File: src/rtl/verificar_senha_pkg.sv
// Shared types and constants for the PIN verifier: packed PIN/setup/BCD records
// and the verifier state encoding.
package verificar_senha_pkg;

    localparam logic [3:0] DIGIT_BLANK = 4'hE;
    localparam logic [3:0] BCD_DASH    = 4'hB;
    localparam logic [3:0] BCD_BLANK   = 4'hF;

    typedef struct packed {
        logic            status;
        logic [3:0][3:0] digit;
    } pinPac_t;

    typedef struct packed {
        logic [14:0] misc;
        pinPac_t     master_pin;
        pinPac_t     pin1;
        pinPac_t     pin2;
        pinPac_t     pin3;
        pinPac_t     pin4;
    } setupPac_t;

    typedef struct packed {
        logic [3:0] bcd5;
        logic [3:0] bcd4;
        logic [3:0] bcd3;
        logic [3:0] bcd2;
        logic [3:0] bcd1;
        logic [3:0] bcd0;
    } bcdPac_t;

    typedef enum logic [1:0] {
        ST_IDLE,
        ST_CHECK,
        ST_RESULT,
        ST_LOCKED
    } verif_state_t;

    function automatic logic has_blank(input logic [15:0] d);
        logic found;
        found = 1'b0;
        for (int i = 0; i < 4; i++) begin
            if (d[4*i +: 4] == DIGIT_BLANK) found = 1'b1;
        end
        return found;
    endfunction

endpackage

File: src/rtl/verificar_senha_pin_match.sv
// Combinational compare of one stored PIN slot against the entered digits.
// A blank digit on either side never matches; an inactive slot never matches.
module pin_match
    import verificar_senha_pkg::*;
(
    input  logic [16:0] slot,
    input  logic [15:0] digits,
    output logic        match
);

    pinPac_t slot_s;

    assign slot_s = slot;
    assign match  = slot_s.status
                 && (slot_s.digit == digits)
                 && !has_blank(digits)
                 && !has_blank(slot_s.digit);

endmodule

File: src/rtl/verificar_senha.sv
// PIN verifier: compares a completed entry against master/user PINs, pulses
// grant/deny, and enforces a timed lockout. Optional BCD lockout display: VERIF_LOCK_BCD_EN.
//
// state     | meaning
// ST_IDLE   | waiting for a rising edge of pin_in status
// ST_CHECK  | comparing registered entry against registered setup slots
// ST_RESULT | one-cycle grant/deny pulse, fail counter update
// ST_LOCKED | lockout countdown, entries are rejected
module verificar_senha
    import verificar_senha_pkg::*;
#(
    parameter int MAX_TRIES   = 3,
    parameter int LOCK_S      = 30,
    parameter int TICKS_PER_S = 50_000_000
)
(
    input  logic        clk,
    input  logic        rst,
    input  logic [16:0] pin_in,
    input  logic [99:0] setup_in,
    output logic        pin_ok,
    output logic        pin_master,
    output logic        pin_fail,
    output logic        pin_rejected,
    output logic        locked,
    output logic [2:0]  fail_count,
    output logic [6:0]  lock_remain
`ifdef VERIF_LOCK_BCD_EN
    ,
    output logic [23:0] bcd_out
`endif
);

    localparam int              PRESC_W   = (TICKS_PER_S > 1) ? $clog2(TICKS_PER_S) : 1;
    localparam logic [PRESC_W-1:0] PRESC_TC = PRESC_W'(TICKS_PER_S - 1);
    localparam logic [2:0]      MAX_FC    = 3'(MAX_TRIES);
    localparam logic [6:0]      LOCK_INIT = 7'(LOCK_S);

    pinPac_t      pin_s;
    setupPac_t    setup_s;
    verif_state_t state, state_nxt;

    logic               status_q;
    logic               status_edge;
    logic [15:0]        digits_q;
    logic [4:0][16:0]   slot_q;
    logic [4:0]         slot_hit;
    logic               hit_master_q;
    logic               hit_user_q;
    logic               rej_q;
    logic [2:0]         fail_nxt;
    logic [PRESC_W-1:0] presc;
    logic               unused_setup_misc;

    assign pin_s             = pin_in;
    assign setup_s           = setup_in;
    assign status_edge       = pin_s.status & ~status_q;
    assign pin_rejected      = rej_q;
    assign unused_setup_misc = ^setup_s.misc;

    // slot 0 is the master PIN, slots 1..4 are the user PINs
    for (genvar g = 0; g < 5; g++) begin : g_match
        pin_match u_pin_match (
            .slot   (slot_q[g]),
            .digits (digits_q),
            .match  (slot_hit[g])
        );
    end

    always_ff @(posedge clk or negedge rst) begin
        if (!rst) state <= ST_IDLE;
        else      state <= state_nxt;
    end

    always_comb begin
        state_nxt  = state;
        pin_ok     = 1'b0;
        pin_master = 1'b0;
        pin_fail   = 1'b0;
        fail_nxt   = fail_count;
        case (state)
            ST_IDLE: begin
                if (status_edge) state_nxt = ST_CHECK;
            end
            ST_CHECK: begin
                state_nxt = ST_RESULT;
            end
            ST_RESULT: begin
                if (hit_master_q || hit_user_q) begin
                    pin_ok     = 1'b1;
                    pin_master = hit_master_q;
                    fail_nxt   = 3'd0;
                    state_nxt  = ST_IDLE;
                end else begin
                    pin_fail = 1'b1;
                    if (fail_count < MAX_FC) fail_nxt = fail_count + 3'd1;
                    state_nxt = (fail_nxt == MAX_FC) ? ST_LOCKED : ST_IDLE;
                end
            end
            ST_LOCKED: begin
                if (presc == PRESC_TC && lock_remain == 7'd1) state_nxt = ST_IDLE;
            end
            default: state_nxt = ST_IDLE;
        endcase
    end

    always_ff @(posedge clk or negedge rst) begin
        if (!rst) begin
            status_q     <= 1'b0;
            digits_q     <= '0;
            slot_q       <= '0;
            hit_master_q <= 1'b0;
            hit_user_q   <= 1'b0;
            rej_q        <= 1'b0;
            fail_count   <= 3'd0;
            locked       <= 1'b0;
            lock_remain  <= 7'd0;
            presc        <= '0;
        end else begin
            status_q <= pin_s.status;
            rej_q    <= (state == ST_LOCKED) && status_edge;

            if (state == ST_IDLE && status_edge) begin
                digits_q  <= pin_s.digit;
                slot_q[0] <= setup_s.master_pin;
                slot_q[1] <= setup_s.pin1;
                slot_q[2] <= setup_s.pin2;
                slot_q[3] <= setup_s.pin3;
                slot_q[4] <= setup_s.pin4;
            end

            if (state == ST_CHECK) begin
                hit_master_q <= slot_hit[0];
                hit_user_q   <= |slot_hit[4:1];
            end

            if (state == ST_RESULT) fail_count <= fail_nxt;

            if (state == ST_RESULT && state_nxt == ST_LOCKED) begin
                locked      <= 1'b1;
                lock_remain <= LOCK_INIT;
                presc       <= '0;
            end else if (state == ST_LOCKED) begin
                if (presc == PRESC_TC) begin
                    presc       <= '0;
                    lock_remain <= lock_remain - 7'd1;
                    if (lock_remain == 7'd1) locked <= 1'b0;
                end else begin
                    presc <= presc + PRESC_W'(1);
                end
            end
        end
    end

`ifdef VERIF_LOCK_BCD_EN
    bcdPac_t bcd_s;

    always_comb begin
        bcd_s = {6{BCD_BLANK}};
        if (locked) begin
            bcd_s.bcd5 = BCD_DASH;
            bcd_s.bcd4 = BCD_DASH;
            bcd_s.bcd3 = BCD_DASH;
            bcd_s.bcd2 = BCD_DASH;
            bcd_s.bcd1 = 4'(lock_remain / 7'd10);
            bcd_s.bcd0 = 4'(lock_remain % 7'd10);
        end
    end

    assign bcd_out = bcd_s;
`endif

endmodule

File: config.mk
export PLATFORM = ihp-sg13g2
export DESIGN_NAME = verificar_senha
export DESIGN_NICKNAME = d
export VERILOG_FILES = /design/src/rtl/verificar_senha_pkg.sv /design/src/rtl/verificar_senha_pin_match.sv /design/src/rtl/verificar_senha.sv
export SDC_FILE = /design/constraint.sdc
export NUM_CORES = 1
export LEC_CHECK = 0
export ABC_AREA = 1
export BUFFER_PORTS_ARGS = -buffer_cell sg13g2_buf_2
export CAP_MARGIN = 30
export CORE_AREA = 30 30 194 180
export CTS_BUF_LIST = sg13g2_buf_4
export DETAILED_ROUTE_END_ITERATION = 6
export DIE_AREA = 0 0 224 210
export PLACE_DENSITY = 0.78
export SLEW_MARGIN = 20
export SYNTH_ARGS = -nofsm -noshare
export SYNTH_HDL_FRONTEND = slang
export SYNTH_SLANG_ARGS = --single-unit
File: constraint.sdc
create_clock -name clk -period 1.8 [get_ports clk]
set_input_delay 0.09 -clock clk [delete_from_list [all_inputs] [get_ports clk]]
set_output_delay 0.09 -clock clk [all_outputs]
set_load 0.01 [all_outputs]
Yosys cells after proc, flatten, opt, wreduce, memory -nomap -nowiden
Cells that the tools add are included.
Storage, ports and cells
  bits of input ports: 119
  register bits after elaboration: 144
  output and inout bits: 15
  word-level logic and storage cells: 139
Cells by class
  $lt $le $gt $ge: 1
  bitwise operators: 2
  eq/ne operators: 36
  mux-type cells: 49
  $add $sub $neg: 3
  reductions and logical operators: 33
Operators by type and width (number)
  equality test 4 bit (second input constant): 24
  equality test 16 bit: 5
  2-to-1 mux 26 bit: 3
  2-to-1 mux 1 bit: 34
  adder 26 x 1 -> 26 bit (second input constant): 1
  equality test 26 bit (second input constant): 1
  2-to-1 mux 7 bit: 3
  logical AND 1 bit: 19
  2-to-1 mux 3 bit: 4
  2-to-1 mux 2 bit: 4
  case mux 2 bit (4 select lines): 1
  equality test 7 x 1 -> 1 bit (second input constant): 1
  subtractor 7 x 1 -> 7 bit (second input constant): 1
  equality test 2 bit (second input constant): 3
  logical NOT 1 bit: 6
  nonzero test 2 bit: 3
  OR reduction 4 bit: 1
  adder 3 x 1 -> 3 bit (second input constant): 1
  equality test 3 x 2 -> 1 bit (second input constant): 1
  < comparator 3 x 2 -> 1 bit (second input constant): 1
  AND reduction 3 bit: 1
  equality test 2 x 1 -> 1 bit (second input constant): 1
  logical NOT 2 bit: 1
  AND reduction 2 bit: 1
  3 further kinds: 3

Depth between registers and ports, before layout
Gate-level depths: netlist of the first run.
  depth in word-level cells: 12
  depth in mapped cells: 13

Hierarchy
A second synthesis of the first run with hierarchy kept.
Second synthesis, totals
  cell total of the unflattened synthesis: 838
  area total of the unflattened synthesis: 14056.1 um2
By module, submodules not included
  verificar_senha: cells an instance 468, seq. area each 7054.4 um2, area each 10817.4 um2, instances 1
  pin_match: cells an instance 74, seq. area each 0.0 um2, area each 647.7 um2, instances 5

Least setup slack after synthesis of the first run
Ideal clock, no wire load.
  path type: register to register
  start: register state[1]
  end: register lock_remain[1]
  required time: 1.674 ns
  data arrival time: 1.108 ns
  period minus slack after synthesis: 1.234 ns
  library setup time: 0.126 ns
  path slack: 0.566 ns
  cell stages (with the launch flop): 14
  cell sequence: dfrbpq_1 > inv_2 > nor2_2 > nand2_1 > nor3_2 > buf_8 > inv_1 > nand2_1 > inv_1 > nor2_1 > buf_8 > nand2_2 > nand2_1 > nand3_1
Between the ends
  word-level cells in the longest chain between the ends: 6
  elaborated cells between the ends (all ways): 13
  those cells by class: eq/ne (4); mux (4); reduce/logical (5)
Ends and longest elaborated chain
  from (decl): line verificar_senha.sv:41  | verif_state_t state, state_nxt;
  from (signal assigned): line verificar_senha.sv:72  | else state <= state_nxt;
  equality test 2 bit (tied with other cells): line verificar_senha.sv:81, verificar_senha.sv:143
  case mux 2 bit (4 select lines): line verificar_senha.sv:81  | case (state)
  equality test 2 bit: line verificar_senha.sv:139  | if (state == ST_RESULT && state_nxt == ST_LOCKED) begin
  logical AND 1 bit: line verificar_senha.sv:139
  nonzero test 2 bit (no line)
  AND reduction 2 bit (no line)
  to (signal assigned): line verificar_senha.sv:146  | lock_remain <= lock_remain - 7'd1;
  to (decl): line verificar_senha.sv:27  | output logic [6:0] lock_remain
Parallel ways exist; a longest one is shown, timed or not.
A chain may end at the register's enable or synchronous reset.

Worst setup path after layout of the first run
  start: register hit_master_q
  end: register presc[14]
Between the ends
  word-level cells in the longest chain between the ends: 6
  elaborated cells between the ends (all ways): 7
  those cells by class: eq/ne (1); mux (3); reduce/logical (3)
Ends and longest elaborated chain
  from (decl): line verificar_senha.sv:48  | logic hit_master_q;
  from (signal assigned): line verificar_senha.sv:133  | hit_master_q <= slot_hit[0];
  logical OR 1 bit *: line verificar_senha.sv:89  | if (hit_master_q || hit_user_q) begin
  2-to-1 mux 2 bit *: line verificar_senha.sv:89
  case mux 2 bit (4 select lines) *: line verificar_senha.sv:81
  equality test 2 bit *: line verificar_senha.sv:139
  logical AND 1 bit *: line verificar_senha.sv:139
  2-to-1 mux 26 bit or nonzero test 2 bit (tied branches)
  to (signal assigned): line verificar_senha.sv:149  | presc <= presc + PRESC_W'(1);
  to (decl): line verificar_senha.sv:52  | logic [PRESC_W-1:0] presc;
Mark *: on every way between the ends. The rest lies on a longest branch, timed or not.

==> metrics.md, run 1 <==
| Metric | Value |
|---|---|
| Die Span Y | `210 um` |
| PortBufs | `118` |
| Total core area | `24130 um2` |
| Worst Max-Slew Pin Slew | `538.4 ps` |
| DR vias | `6534` |
| Failing checks | `fanout limit` |
| Crit start category | `register` |
| Fin cells | `1058` |
| Status | `complete, but fails checks` |
| GRT overflow | `0` |
| Req. time, crit path | `2060 ps` |
| Origin of the worst setup path | `hit_master_q` |
| Via density | `6.176` |
| Worst r2r src | `hit_master_q` |
| Avg Inst Size Synth | `17.20 um2` |
| Area of the mapped netlist | `12760 um2` |
| DRT iter0 DRCs | `482` |
| VDD IR-drop max | `11.87 mV` |
| Mapped Cells | `742` |
| Proportion of layout cells with a drive suffix above 1 | `0.1805` |
| Clock sinks | `144` |
| Worst reg2reg path depth | `9` |
| Crit. End Element | `register` |
| Setup WS pre-CTS | `300.3 ps` |
| Final Max Slew Viols | `0` |
| Fmax | `0.6637 GHz` |
| RSZ-0062 raised after global routing | `false` |
| Pins over their fanout limit | `1` |
| Total Wirelength | `32240 um` |
| Delay of the slowest critical-path stage | `220 ps` |
| Setup CP Type | `register to register` |
| DP HPWL | `21580 um` |
| Setup TNS | `0 ps` |
| Starting Density | `0.5288` |
| Synth unique cells | `29` |
| Syn nets | `861` |
| H-tree levels | `5` |
| Flop2flop setup slack | `290 ps` |
| Wire per inst | `30.47 um` |
| Maximum number of pins on one net before global-route repair | `17` |
| Inserted Clock Buffers | `49` |
| Post-route antenna net violation count | `0` |
| Min Clock Period, post-route | `1507 ps` |
| Seq cells post-synth | `144` |
| Die area | `47040 um2` |
| Synth-to-layout area growth | `29.65%` |
| Gp weighted congestion | `0.5463` |
| Num rows | `39` |
| N_diodes | `0` |
| Register area share after synthesis | `0.5529` |
| DP Cell Count | `891` |
| WHS | `64.51 ps` |
| Clock latency at the later pin of the worst-skew pair | `390 ps` |
| CP max stage cell | `dfrbpq_1` |
| I/O pin cnt | `134` |
| Clock root buffer | `buf_4` |
| Worst R2R End | `presc[14]` |
| Max Clock Skew | `13.75 ps` |
| Slew margin rel. | `0.7853` |
| Detailed Routing Iterations Pass 1 | `5` |
| Yosys warns | `1` |
| First-pass GRT wire length | `47930 um` |
| CP Cell Sequence | `nor2_1 > nand2_1 > nor3_2 > nor2_2 > inv_1 > nand2_1 > nor2_1 > o21ai_1 > a21oi_1` |
| CTS tree | `built` |
| Final-report hold violation count | `0` |
| Initial antenna violation count | `0` |
| Signal arrival time at the worst endpoint | `1770 ps` |
| Endpoints failing setup | `0` |
| Worst min path class | `input pin to asynchronous set/reset pin` |
| Total track usage | `0.08958` |
| Power Density | `704.3 nW/um2` |
| Synth Flop Type | `dfrbpq_1` |
| Max FO, Critical Path | `8` |
| DRC | `0` |
| Post-CTS sizing | `0` |
| Die width | `224 um` |
| Lkg Pwr | `615.6 nW` |
| TAP cells | `0` |
| Setup WS post-layout | `293.3 ps` |
| CTS Buffer Depth | `3` |
| Clock Pin Slew Worst Setup and Hold Paths | `50 ps` |
| Vias in the first global route | `6496` |
| Post-CTS setup buffer count | `0` |
| Max Cap Viol | `0` |
| Final Cycle Share | `0.8370` |
| Layout net count | `1163` |
| Final Util | `0.6855` |
==> worst max-delay path, delay by kind of cell (launching register included) <==
kind	cells	cell delay [ps]
simple gates	6	810
flops	1	220
buf+inv	1	170
compound gates	2	160
==> worst max-delay path by stage <==
| stage | to | slack [ps] |
|---|---|---|
| 4_1_cts | lock_remain[6] | 290 |
| 5_1_grt | lock_remain[6] | 100 |
| 2_1_floorplan | lock_remain[1] | 570 |
| 6_report | presc[14] | 290 |
| 3_3_place_gp | lock_remain[2] | 320 |
| 3_5_place_dp | lock_remain[6] | 300 |
==> flip-flops by register name, summed over array words and instances (netlist names) <==
signal,count
fail_count,3
pin_rejected,1
digits_q,16
hit_master_q,1
lock_remain,7
hit_user_q,1
state,2
locked,1
status_q,1
presc,26
slot_q,85
==> power by group <==
part           switching (W)  total (W)  internal (W)
logic                0.00155    0.00296       0.00141
clock network       0.000868    0.00189       0.00102
registers           0.000788    0.00680       0.00602
==> area by class of cell <==
cell class	instances	area, um2
Inverter	86	471.7
Clock buffer	49	711.2
Clock inverter	16	87.09
Fill cell	1026	7588
Multi-Input combinational cell	480	4964
Timing Repair Buffer	283	3253
Sequential cell	144	7054
==> logic make-up after synthesis <==
| family | count (synthesis) | share of synthesized area |
|---|---|---|
| compound gates | 122 | 0.09380 |
| xor+xnor | 25 | 0.02844 |
| buf+inv | 118 | 0.05802 |
| flops | 144 | 0.5529 |
| mux | 58 | 0.08249 |
| simple gates | 275 | 0.1843 |
==> stage by stage <==
step,area [um2],total power [W]
6_report,16540,0.01165
5_1_grt,16540,0.01220
4_1_cts,16540,0.01155
3_5_place_dp,14080,0.009569
3_3_place_gp,14080,0.009498
2_1_floorplan,12760,0.008569
==> placed cells by master (no fill, tap or decap), types with 4 or more instances in the layout <==
master         netlist  layout
dfrbpq_1           144     144
buf_2                2     124
dlygate4sd3_1        0     102
inv_1               84     100
nor2_1              87      87
nand2_1             67      67
a21oi_1             58      58
mux2_1              58      58
buf_1               28      54
buf_4                0      49
o21ai_1             33      33
nor3_1              24      24
nand4_1             21      21
nand3_1             21      21
a22oi_1             21      21
xor2_1              18      18
nand2b_1            15      15
nor4_1              11      11
a221oi_1             9       9
xnor2_1              7       7
nor2b_1              6       6
nor2_2               4       4
nor3_2               4       4
nand3b_1             4       4
==> cells in the mapped netlist, types with 4 or more instances <==
cell type  number  area [um2]
xor2_1         18       261.3
mux2_1         58        1052
nor4_1         11       119.8
nand3_1        21       190.5
nor2_2          4       43.55
nand2b_1       15       136.1
nand3b_1        4       50.80
a21oi_1        58       526.2
nor3_1         24       217.7
xnor2_1         7       101.6
a221oi_1        9       130.6
nor2_1         87       631.4
o21ai_1        33       299.4
dfrbpq_1      144        7054
nand2_1        67       486.3
buf_1          28       203.2
nor2b_1         6       54.43
inv_1          84       457.2
nor3_2          4       65.32
nand4_1        21       228.6
a22oi_1        21       227.8
==> repair_timing <==
| item | CTS | global route |
|---|---|---|
| hold buffers | 102 | 0 |
| endpoints found under the hold margin | 103 | 0 |
| setup endpoints to repair | 0 | 0 |
==> metal layers <==
| metal | routed length [um] | track usage | share of wire |
|---|---|---|---|
| Metal2 | 17050 | 0.2342 | 0.53 |
| Metal3 | 12910 | 0.1303 | 0.40 |
| Metal4 | 2274 | 0.005748 | 0.071 |
| Metal5 | 3 | 0 | 0.000093 |
Power figures use the tool's default switching activity.
==> run 2, diff against run 1 <==
--- a/config.mk
+++ b/config.mk
@@ -5,14 +5,14 @@
 export SDC_FILE = /design/constraint.sdc
 export NUM_CORES = 1
 export LEC_CHECK = 0
-export ABC_AREA = 1
+export ABC_AREA = 0
 export BUFFER_PORTS_ARGS = -buffer_cell sg13g2_buf_2
 export CAP_MARGIN = 30
-export CORE_AREA = 30 30 194 180
+export CORE_AREA = 30 30 195 182
 export CTS_BUF_LIST = sg13g2_buf_4
 export DETAILED_ROUTE_END_ITERATION = 6
-export DIE_AREA = 0 0 224 210
-export PLACE_DENSITY = 0.78
+export DIE_AREA = 0 0 225 212
+export PLACE_DENSITY = 0.79
 export SLEW_MARGIN = 20
 export SYNTH_ARGS = -nofsm -noshare
 export SYNTH_HDL_FRONTEND = slang
==> constraint.sdc (replaced) <==
create_clock -name clk -period 1.3 [get_ports clk]
set_input_delay 0.065 -clock clk [delete_from_list [all_inputs] [get_ports clk]]
set_output_delay 0.065 -clock clk [all_outputs]
set_load 0.01 [all_outputs]
==> run 2 against run 1 <==
Non-clock buffer count increased by 60. Die area increased by 1.4%. Setup slack got worse by 330 ps. Clock power increased by 41%. The flow finishes with violations (fanout limit, setup timing). Area after synthesis shrank 1.5%. Largest power group unchanged. Routed wire length decreased by 2.0%. Critical path depth stayed put. Critical endpoint is now lock_remain[1]. Via count shrank 8.7%. Sequential cell count unchanged.
==> metrics.md, run 2 <==
| Metric | Value |
|---|---|
| Endpoints failing setup | `8` |
| DP Cell Count | `782` |
| Most frequent cells in the layout | `buf_2, dfrbpq_1, dlygate4sd3_1` |
| Seq cells post-synth | `144` |
| Slew margin rel. | `0.8768` |
| Post-route antenna net violation count | `0` |
| Metal4 usage | `0.005644` |
| Max FO, Critical Path | `8` |
| Clock Pin Slew Worst Setup and Hold Paths | `60 ps` |
| CP Cell Sequence | `nor4_2 > nand4_1 > buf_2 > nor3_2 > o21ai_1 > buf_4 > buf_8 > xor2_1 > nand2_1` |
| Inserted Clock Buffers | `49` |
| H-tree levels | `5` |
| GRT overflow | `0` |
| Register share of total power | `0.583` |
| Clock sinks | `144` |
| Most common cell in the synthesized netlist | `dfrbpq_1` |
| Num rows | `40` |
| Top cells by count, synth | `dfrbpq_1, mux2_1, xnor2_1, xor2_1, nor2_1` |
| Proportion of layout cells with a drive suffix above 1 | `0.2365` |
| Cell taking the most area after synthesis | `dfrbpq_1` |
| Flop2flop setup slack | `-30 ps` |
| Crit. End Element | `register` |
| CTS tree | `built` |
| Signal arrival time at the worst endpoint | `1580 ps` |
| Final Cycle Share | `1.026` |
| Min Clock Period, post-route | `1333 ps` |
| Detailed Routing Iterations Pass 1 | `4` |
| Die width | `225 um` |
| Fmax | `0.7500 GHz` |
| Max reg flops | `85` |
| Max Clock Skew | `27.42 ps` |
| Setup CP Type | `register to register` |
| DP HPWL | `21660 um` |
| Yosys warns | `1` |
| Sw power | `0.004093 W` |
| Gp weighted congestion | `0.5534` |
| DRC | `0` |
| Power Density | `952.3 nW/um2` |
| Worst Max-Slew Pin Slew | `308.9 ps` |
| Sw frac | `0.2535` |
| Req. time, crit path | `1550 ps` |
| Failing checks | `fanout limit, setup timing` |
| Total track usage | `0.08784` |
| Setup TNS | `-138.1 ps` |
| Final-report hold violation count | `0` |
| Wire per inst | `32.89 um` |
| RSZ-0062 raised after global routing | `true` |
| TAP cells | `0` |
| First-pass GRT wire length | `46930 um` |
| DRT iter0 DRCs | `391` |
| VDD IR-drop max | `13.70 mV` |
| Crit start category | `register` |
| Via density | `6.216` |
| Vias in the first global route | `6099` |
| Yosys top cell area share | `0.5614` |
| Synth-to-layout area growth | `34.94%` |
| Maximum number of pins on one net before global-route repair | `17` |
| Worst min path class | `input pin to asynchronous set/reset pin` |
| DR vias | `5967` |
| Top Registers | `slot_q (85), presc (26), digits_q (16)` |
| Total core area | `24890 um2` |
| CP max stage cell | `dfrbpq_2` |
| Register bank with the most flops | `slot_q` |
| Commonest non-fill, non-tap cell in the layout | `buf_2` |
| GRT Metal3 Usage | `0.1267` |
| Layout net count | `1065` |
| Pins over their fanout limit | `1` |
| Total Wirelength | `31580 um` |
| Logic pwr share | `0.252` |
| Delay of the slowest critical-path stage | `190 ps` |
| Final Max Slew Viols | `0` |
| N_diodes | `0` |
| Clock root buffer | `buf_4` |
| Max Cap Viol | `0` |
| Avg Inst Size Synth | `21.30 um2` |
| Clock latency at the later pin of the worst-skew pair | `410 ps` |
| Power, Total | `0.01615 W` |
| Area contributors post-synth | `dfrbpq_1, mux2_1, xnor2_1` |
| Fin cells | `960` |
| Area of the mapped netlist | `12570 um2` |
| Lkg Pwr | `652.9 nW` |
| Syn nets | `709` |
| PortBufs | `118` |
| Final Util | `0.6812` |
| Synth unique cells | `30` |
| Die Span Y | `212 um` |
| Synth Flop Type | `dfrbpq_1` |
| I/O pin cnt | `134` |
| Clk network pwr share | `0.165` |
| Mapped Cells | `590` |
| Total internal power | `0.01205 W` |
| Setup WS post-layout | `-33.33 ps` |
| Status | `complete, but fails checks` |
| Register area share after synthesis | `0.5614` |
| CTS Buffer Depth | `3` |
| Initial antenna violation count | `0` |
| Die area | `47700 um2` |
| Starting Density | `0.5048` |
| Metal2 Use GR | `0.2314` |
| Most Crowded Layer GR | `Metal2` |
[run 2: cell types whose count changed in the layout (fill, tap and decap cells not counted), sizes merged, moves of 18 or more]
cell / before / now
buf: 230 / 290
mux2: 58 / 101
a21oi: 58 / 7
a22oi: 21 / 0
nand2: 70 / 15
nor3: 28 / 10
nor2: 91 / 35
xnor2: 7 / 55
xor2: 18 / 46
inv: 102 / 28
[run 2: per-stage QoR]
step | instance area [um2] | setup WS (ps) | hold slack, ps
after CTS | 16770 | 3.093 | 50.13
after global placement | 14250 | 11.42 | 163.2
after detailed placement | 14260 | -96.98 | 167.3
after floorplan | 12570 | 11.68 | 97.23
final | 16960 | -33.33 | 28.06
after global routing | 16960 | -106.1 | 15.15
[run 2: layer usage]
| layer | vias to the layer above | routed length, um |
|---|---|---|
| Metal5 | - | 29 |
| Metal3 | 270 | 12510 |
| Metal4 | 4 | 1979 |
| Metal2 | 2808 | 17060 |
| Metal1 | 2885 | - |
[run 2: final cells by class]
type                       instances  area [um2]
clock buffer                      49       711.2
clock inverter                    16       87.09
fill                            1023        7936
inverter                          12       65.32
multi-input combinational        396        5222
sequential                       144        7074
timing repair buffer             343        3798
[run 2: worst max-delay path: cells and delay by family (launching register included)]
kind	cells	cell delay [ps]
AOI/OAI and AO/OA	1	110
buffers and inverters	3	310
xor gates and xnor gates	1	70
and+or+nand+nor	4	530
DFF	1	190
[run 2: logic make-up after synthesis]
family / synth area share
compound gates: 0.02281
xor+xnor: 0.1167
simple gates: 0.1232
buf+inv: 0.03018
mux: 0.1458
flops: 0.5614
[run 2: power groups by stage]
| stage | Combinational, W | Sequential [W] | Clock (W) |
|---|---|---|---|
| 4_1_cts | 0.00387 | 0.00934 | 0.00259 |
| 6_report | 0.00408 | 0.00941 | 0.00266 |
| 5_1_grt | 0.00440 | 0.00954 | 0.00287 |
| 2_1_floorplan | 0.00298 | 0.00875 | 0 |
| 3_5_place_dp | 0.00366 | 0.00940 | 0 |
| 3_3_place_gp | 0.00349 | 0.00935 | 0 |
[run 2: what timing repair did]
action                     CTS  global route
setup buffers                4             7
pin swaps                    5            13
gates resized for setup      4            28
hold buffers               102             0
gates cloned                 0             0
hold endpoints to repair   103             0
setup endpoints to repair   15            33
[run 2: final timing paths]
| kind | start | endpoint | depth (start not counted) |
|---|---|---|---|
| max | presc[10] | lock_remain[1] | 9 |
| min | rst | slot_q[29] | 2 |
| max reg2reg | presc[10] | lock_remain[1] | 9 |
| min reg2reg | hit_user_q | hit_user_q | 2 |
| max in group asynchronous | rst | slot_q[70] | 4 |
| min in group clk | pin_in[16] | status_q | 2 |
==> run 3, diff against run 2 <==
--- a/config.mk
+++ b/config.mk
@@ -8,11 +8,13 @@
 export ABC_AREA = 0
 export BUFFER_PORTS_ARGS = -buffer_cell sg13g2_buf_2
 export CAP_MARGIN = 30
-export CORE_AREA = 30 30 195 182
+export CELL_PAD_IN_SITES_DETAIL_PLACEMENT = 2
+export CELL_PAD_IN_SITES_GLOBAL_PLACEMENT = 2
+export CORE_AREA = 30 30 228 212
 export CTS_BUF_LIST = sg13g2_buf_4
 export DETAILED_ROUTE_END_ITERATION = 6
-export DIE_AREA = 0 0 225 212
-export PLACE_DENSITY = 0.79
+export DIE_AREA = 0 0 258 242
+export PLACE_DENSITY_LB_ADDON = 0.1
 export SLEW_MARGIN = 20
 export SYNTH_ARGS = -nofsm -noshare
 export SYNTH_HDL_FRONTEND = slang
==> run 3 against run 2 <==
The run still ends with fanout limit, setup timing unresolved. Global-route usage decreased by 1.5 points. Utilization fell by 19 points. Total power up 1.3%. Sequential power down 1%. Critical endpoint is now presc[22]. Largest power group unchanged. Highest routed layer is now Metal4.
==> metrics.md, run 3 (synthesis gave the netlist of run 2 again) <==
| Metric | Value |
|---|---|
| I/O pin cnt | `134` |
| CTS tree | `built` |
| Total Wirelength | `34810 um` |
| Min Clock Period, post-route | `1382 ps` |
| Sw frac | `0.2532` |
| Maximum number of pins on one net before global-route repair | `17` |
| Fmax | `0.7235 GHz` |
| N_diodes | `0` |
| Status | `complete, but fails checks` |
| Delay of the slowest critical-path stage | `210 ps` |
| TAP cells | `0` |
| Inserted Clock Buffers | `49` |
| Setup CP Type | `register to register` |
| PortBufs | `118` |
| Worst reg2reg path depth | `8` |
| Clock latency at the later pin of the worst-skew pair | `400 ps` |
| CP Cell Sequence | `buf_2 > nand3_1 > or2_1 > nor4_2 > buf_1 > nand3_1 > xor2_1 > nor2_1` |
| Top Registers | `slot_q (85), presc (26), digits_q (16)` |
| Setup WS post-layout | `-82.08 ps` |
| Worst Max-Slew Pin Slew | `248.1 ps` |
| Most frequent cell on the critical path | `nand3_1` |
| Power Density | `933.7 nW/um2` |
| Num rows | `48` |
| Proportion of layout cells with a drive suffix above 1 | `0.2693` |
| Crit. End Element | `register` |
| Fin cells | `995` |
| Max Clock Skew | `13.05 ps` |
| Worst R2R End | `presc[22]` |
| Initial antenna violation count | `0` |
| Wire per inst | `34.99 um` |
| Endpoints failing setup | `11` |
| Post-route antenna net violation count | `0` |
| Total core area | `35880 um2` |
| Sw power | `0.004144 W` |
| Power, Total | `0.01636 W` |
| Register share of total power | `0.569` |
| RSZ-0062 raised after global routing | `true` |
| Fill cells | `2137` |
| Pins over their fanout limit | `1` |
| Lkg Pwr | `1273 nW` |
| Total internal power | `0.01222 W` |
| Crit path buffers/inverters | `2` |
| DRT iter0 DRCs | `175` |
| CTS Buffer Depth | `3` |
| DR vias | `5724` |
| Detailed Routing Iterations Pass 1 | `4` |
| Crit start category | `register` |
| Die Span Y | `242 um` |
| H-tree levels | `5` |
| Final Max Slew Viols | `0` |
| GRT Metal3 Usage | `0.1226` |
| DP HPWL | `26050 um` |
| Die area | `62440 um2` |
| CP max stage cell | `nor4_2` |
| Failing checks | `fanout limit, setup timing` |
| Register bank with the most flops | `slot_q` |
| VDD IR-drop max | `13.65 mV` |
| Clk network pwr share | `0.161` |
| Crit path max-delay family | `simple AND/OR/NAND/NOR gates` |
| Reg area | `7089 um2` |
| Clock Pin Slew Worst Setup and Hold Paths | `40 ps` |
| Most Crowded Layer GR | `Metal2` |
| Max FO, Critical Path | `3` |
| Max reg flops | `85` |
| Starting Density | `0.3502` |
| Total track usage | `0.07305` |
| Slew margin rel. | `0.9010` |
| Clock root buffer | `buf_4` |
| Metal2 Use GR | `0.1745` |
| Gp weighted congestion | `0.5227` |
| DRC | `0` |
| GRT overflow | `0` |
| Most frequent cells in the layout | `buf_2, dfrbpq_1, dlygate4sd3_1` |
| Synth-to-layout area growth | `39.46%` |
| Layout net count | `1100` |
| Worst min path class | `input pin to asynchronous set/reset pin` |
| Flop2flop setup slack | `-80 ps` |
| Via density | `5.753` |
| First-pass GRT wire length | `50720 um` |
| Vias in the first global route | `6639` |
| Metal4 usage | `0` |
| Max Cap Viol | `0` |
| Commonest non-fill, non-tap cell in the layout | `buf_2` |
| Signal arrival time at the worst endpoint | `1650 ps` |
| Clock sinks | `144` |
| Worst r2r src | `presc[18]` |
| Multi-input gate area | `5285 um2` |
| Die width | `258 um` |
| Req. time, crit path | `1560 ps` |
| DP Cell Count | `810` |
| Final-report hold violation count | `0` |
| Final Cycle Share | `1.063` |
| Logic pwr share | `0.269` |
-- run 3: cell types whose count changed in the layout (fill, tap and decap cells not counted), sizes merged --
cell  delta
buf     +35
-- run 3: worst reg2reg max path, stage by stage (launching register included) --
cell	delay (ps)
dfrbpq_1	190
buf_2	100
nand3_1	160
or2_1	170
nor4_2	210
buf_1	130
nand3_1	100
xor2_1	120
nor2_1	70
-- run 3: power groups by stage --
stage / clock, W / combinational, W / sequential (W)
after floorplan: 0 / 0.00298 / 0.00875
after global placement: 0 / 0.00386 / 0.00938
after detailed placement: 0 / 0.00400 / 0.00940
after CTS: 0.00268 / 0.00426 / 0.00936
after global routing: 0.00291 / 0.00481 / 0.00949
final: 0.00264 / 0.00440 / 0.00932
-- run 3: timing repair --
action,CTS,global route
endpoints found under the setup margin,24,37
hold buffers,102,0
cloned,0,0
pin swaps,18,24
endpoints found under the hold margin,103,0
gates resized for setup,26,46
setup buffers,8,12
-- run 3: how the worst max path moves through the flow --
stage	to	slack, ps	startpoint	cells after the start
global placement	hit_user_q	-140	digits_q[2]	6
global route	presc[22]	-130	presc[16]	8
detailed placement	hit_user_q	-190	digits_q[2]	6
finish	presc[22]	-80	presc[18]	8
CTS	presc[19]	-20	presc[20]	9
floorplan	lock_remain[6]	10	presc[20]	7
-- run 3: metrics by stage --
stage	hold WS (ps)	util	worst slack, ps	instance area, um2	TNS (ps)
CTS	25.85	0.4795	-18.92	17200	-69.24
global placement	169.0	0.4049	-138.1	14530	-267.3
detailed placement	168.7	0.4051	-185.3	14540	-1478
finish	32.15	0.4884	-82.08	17530	-317.3
floorplan	97.23	-	11.68	12570	0
global route	4.071	0.4884	-127.2	17530	-1438
-- run 3: layout make-up --
class                           count  share of cell area
Sequential cell                   144              0.4045
Multi-Input combinational cell    396              0.3016
Timing Repair Buffer              378              0.2446
Clock buffer                       49             0.04058
Clock inverter                     16            0.004969
Inverter                           12            0.003727
-- run 3: layer usage --
layer / vias to the layer above / routed length, um
Metal3: 29 / 16090
Metal1: 2957 / -
Metal5: - / 0
Metal4: 0 / 178
Metal2: 2738 / 18540
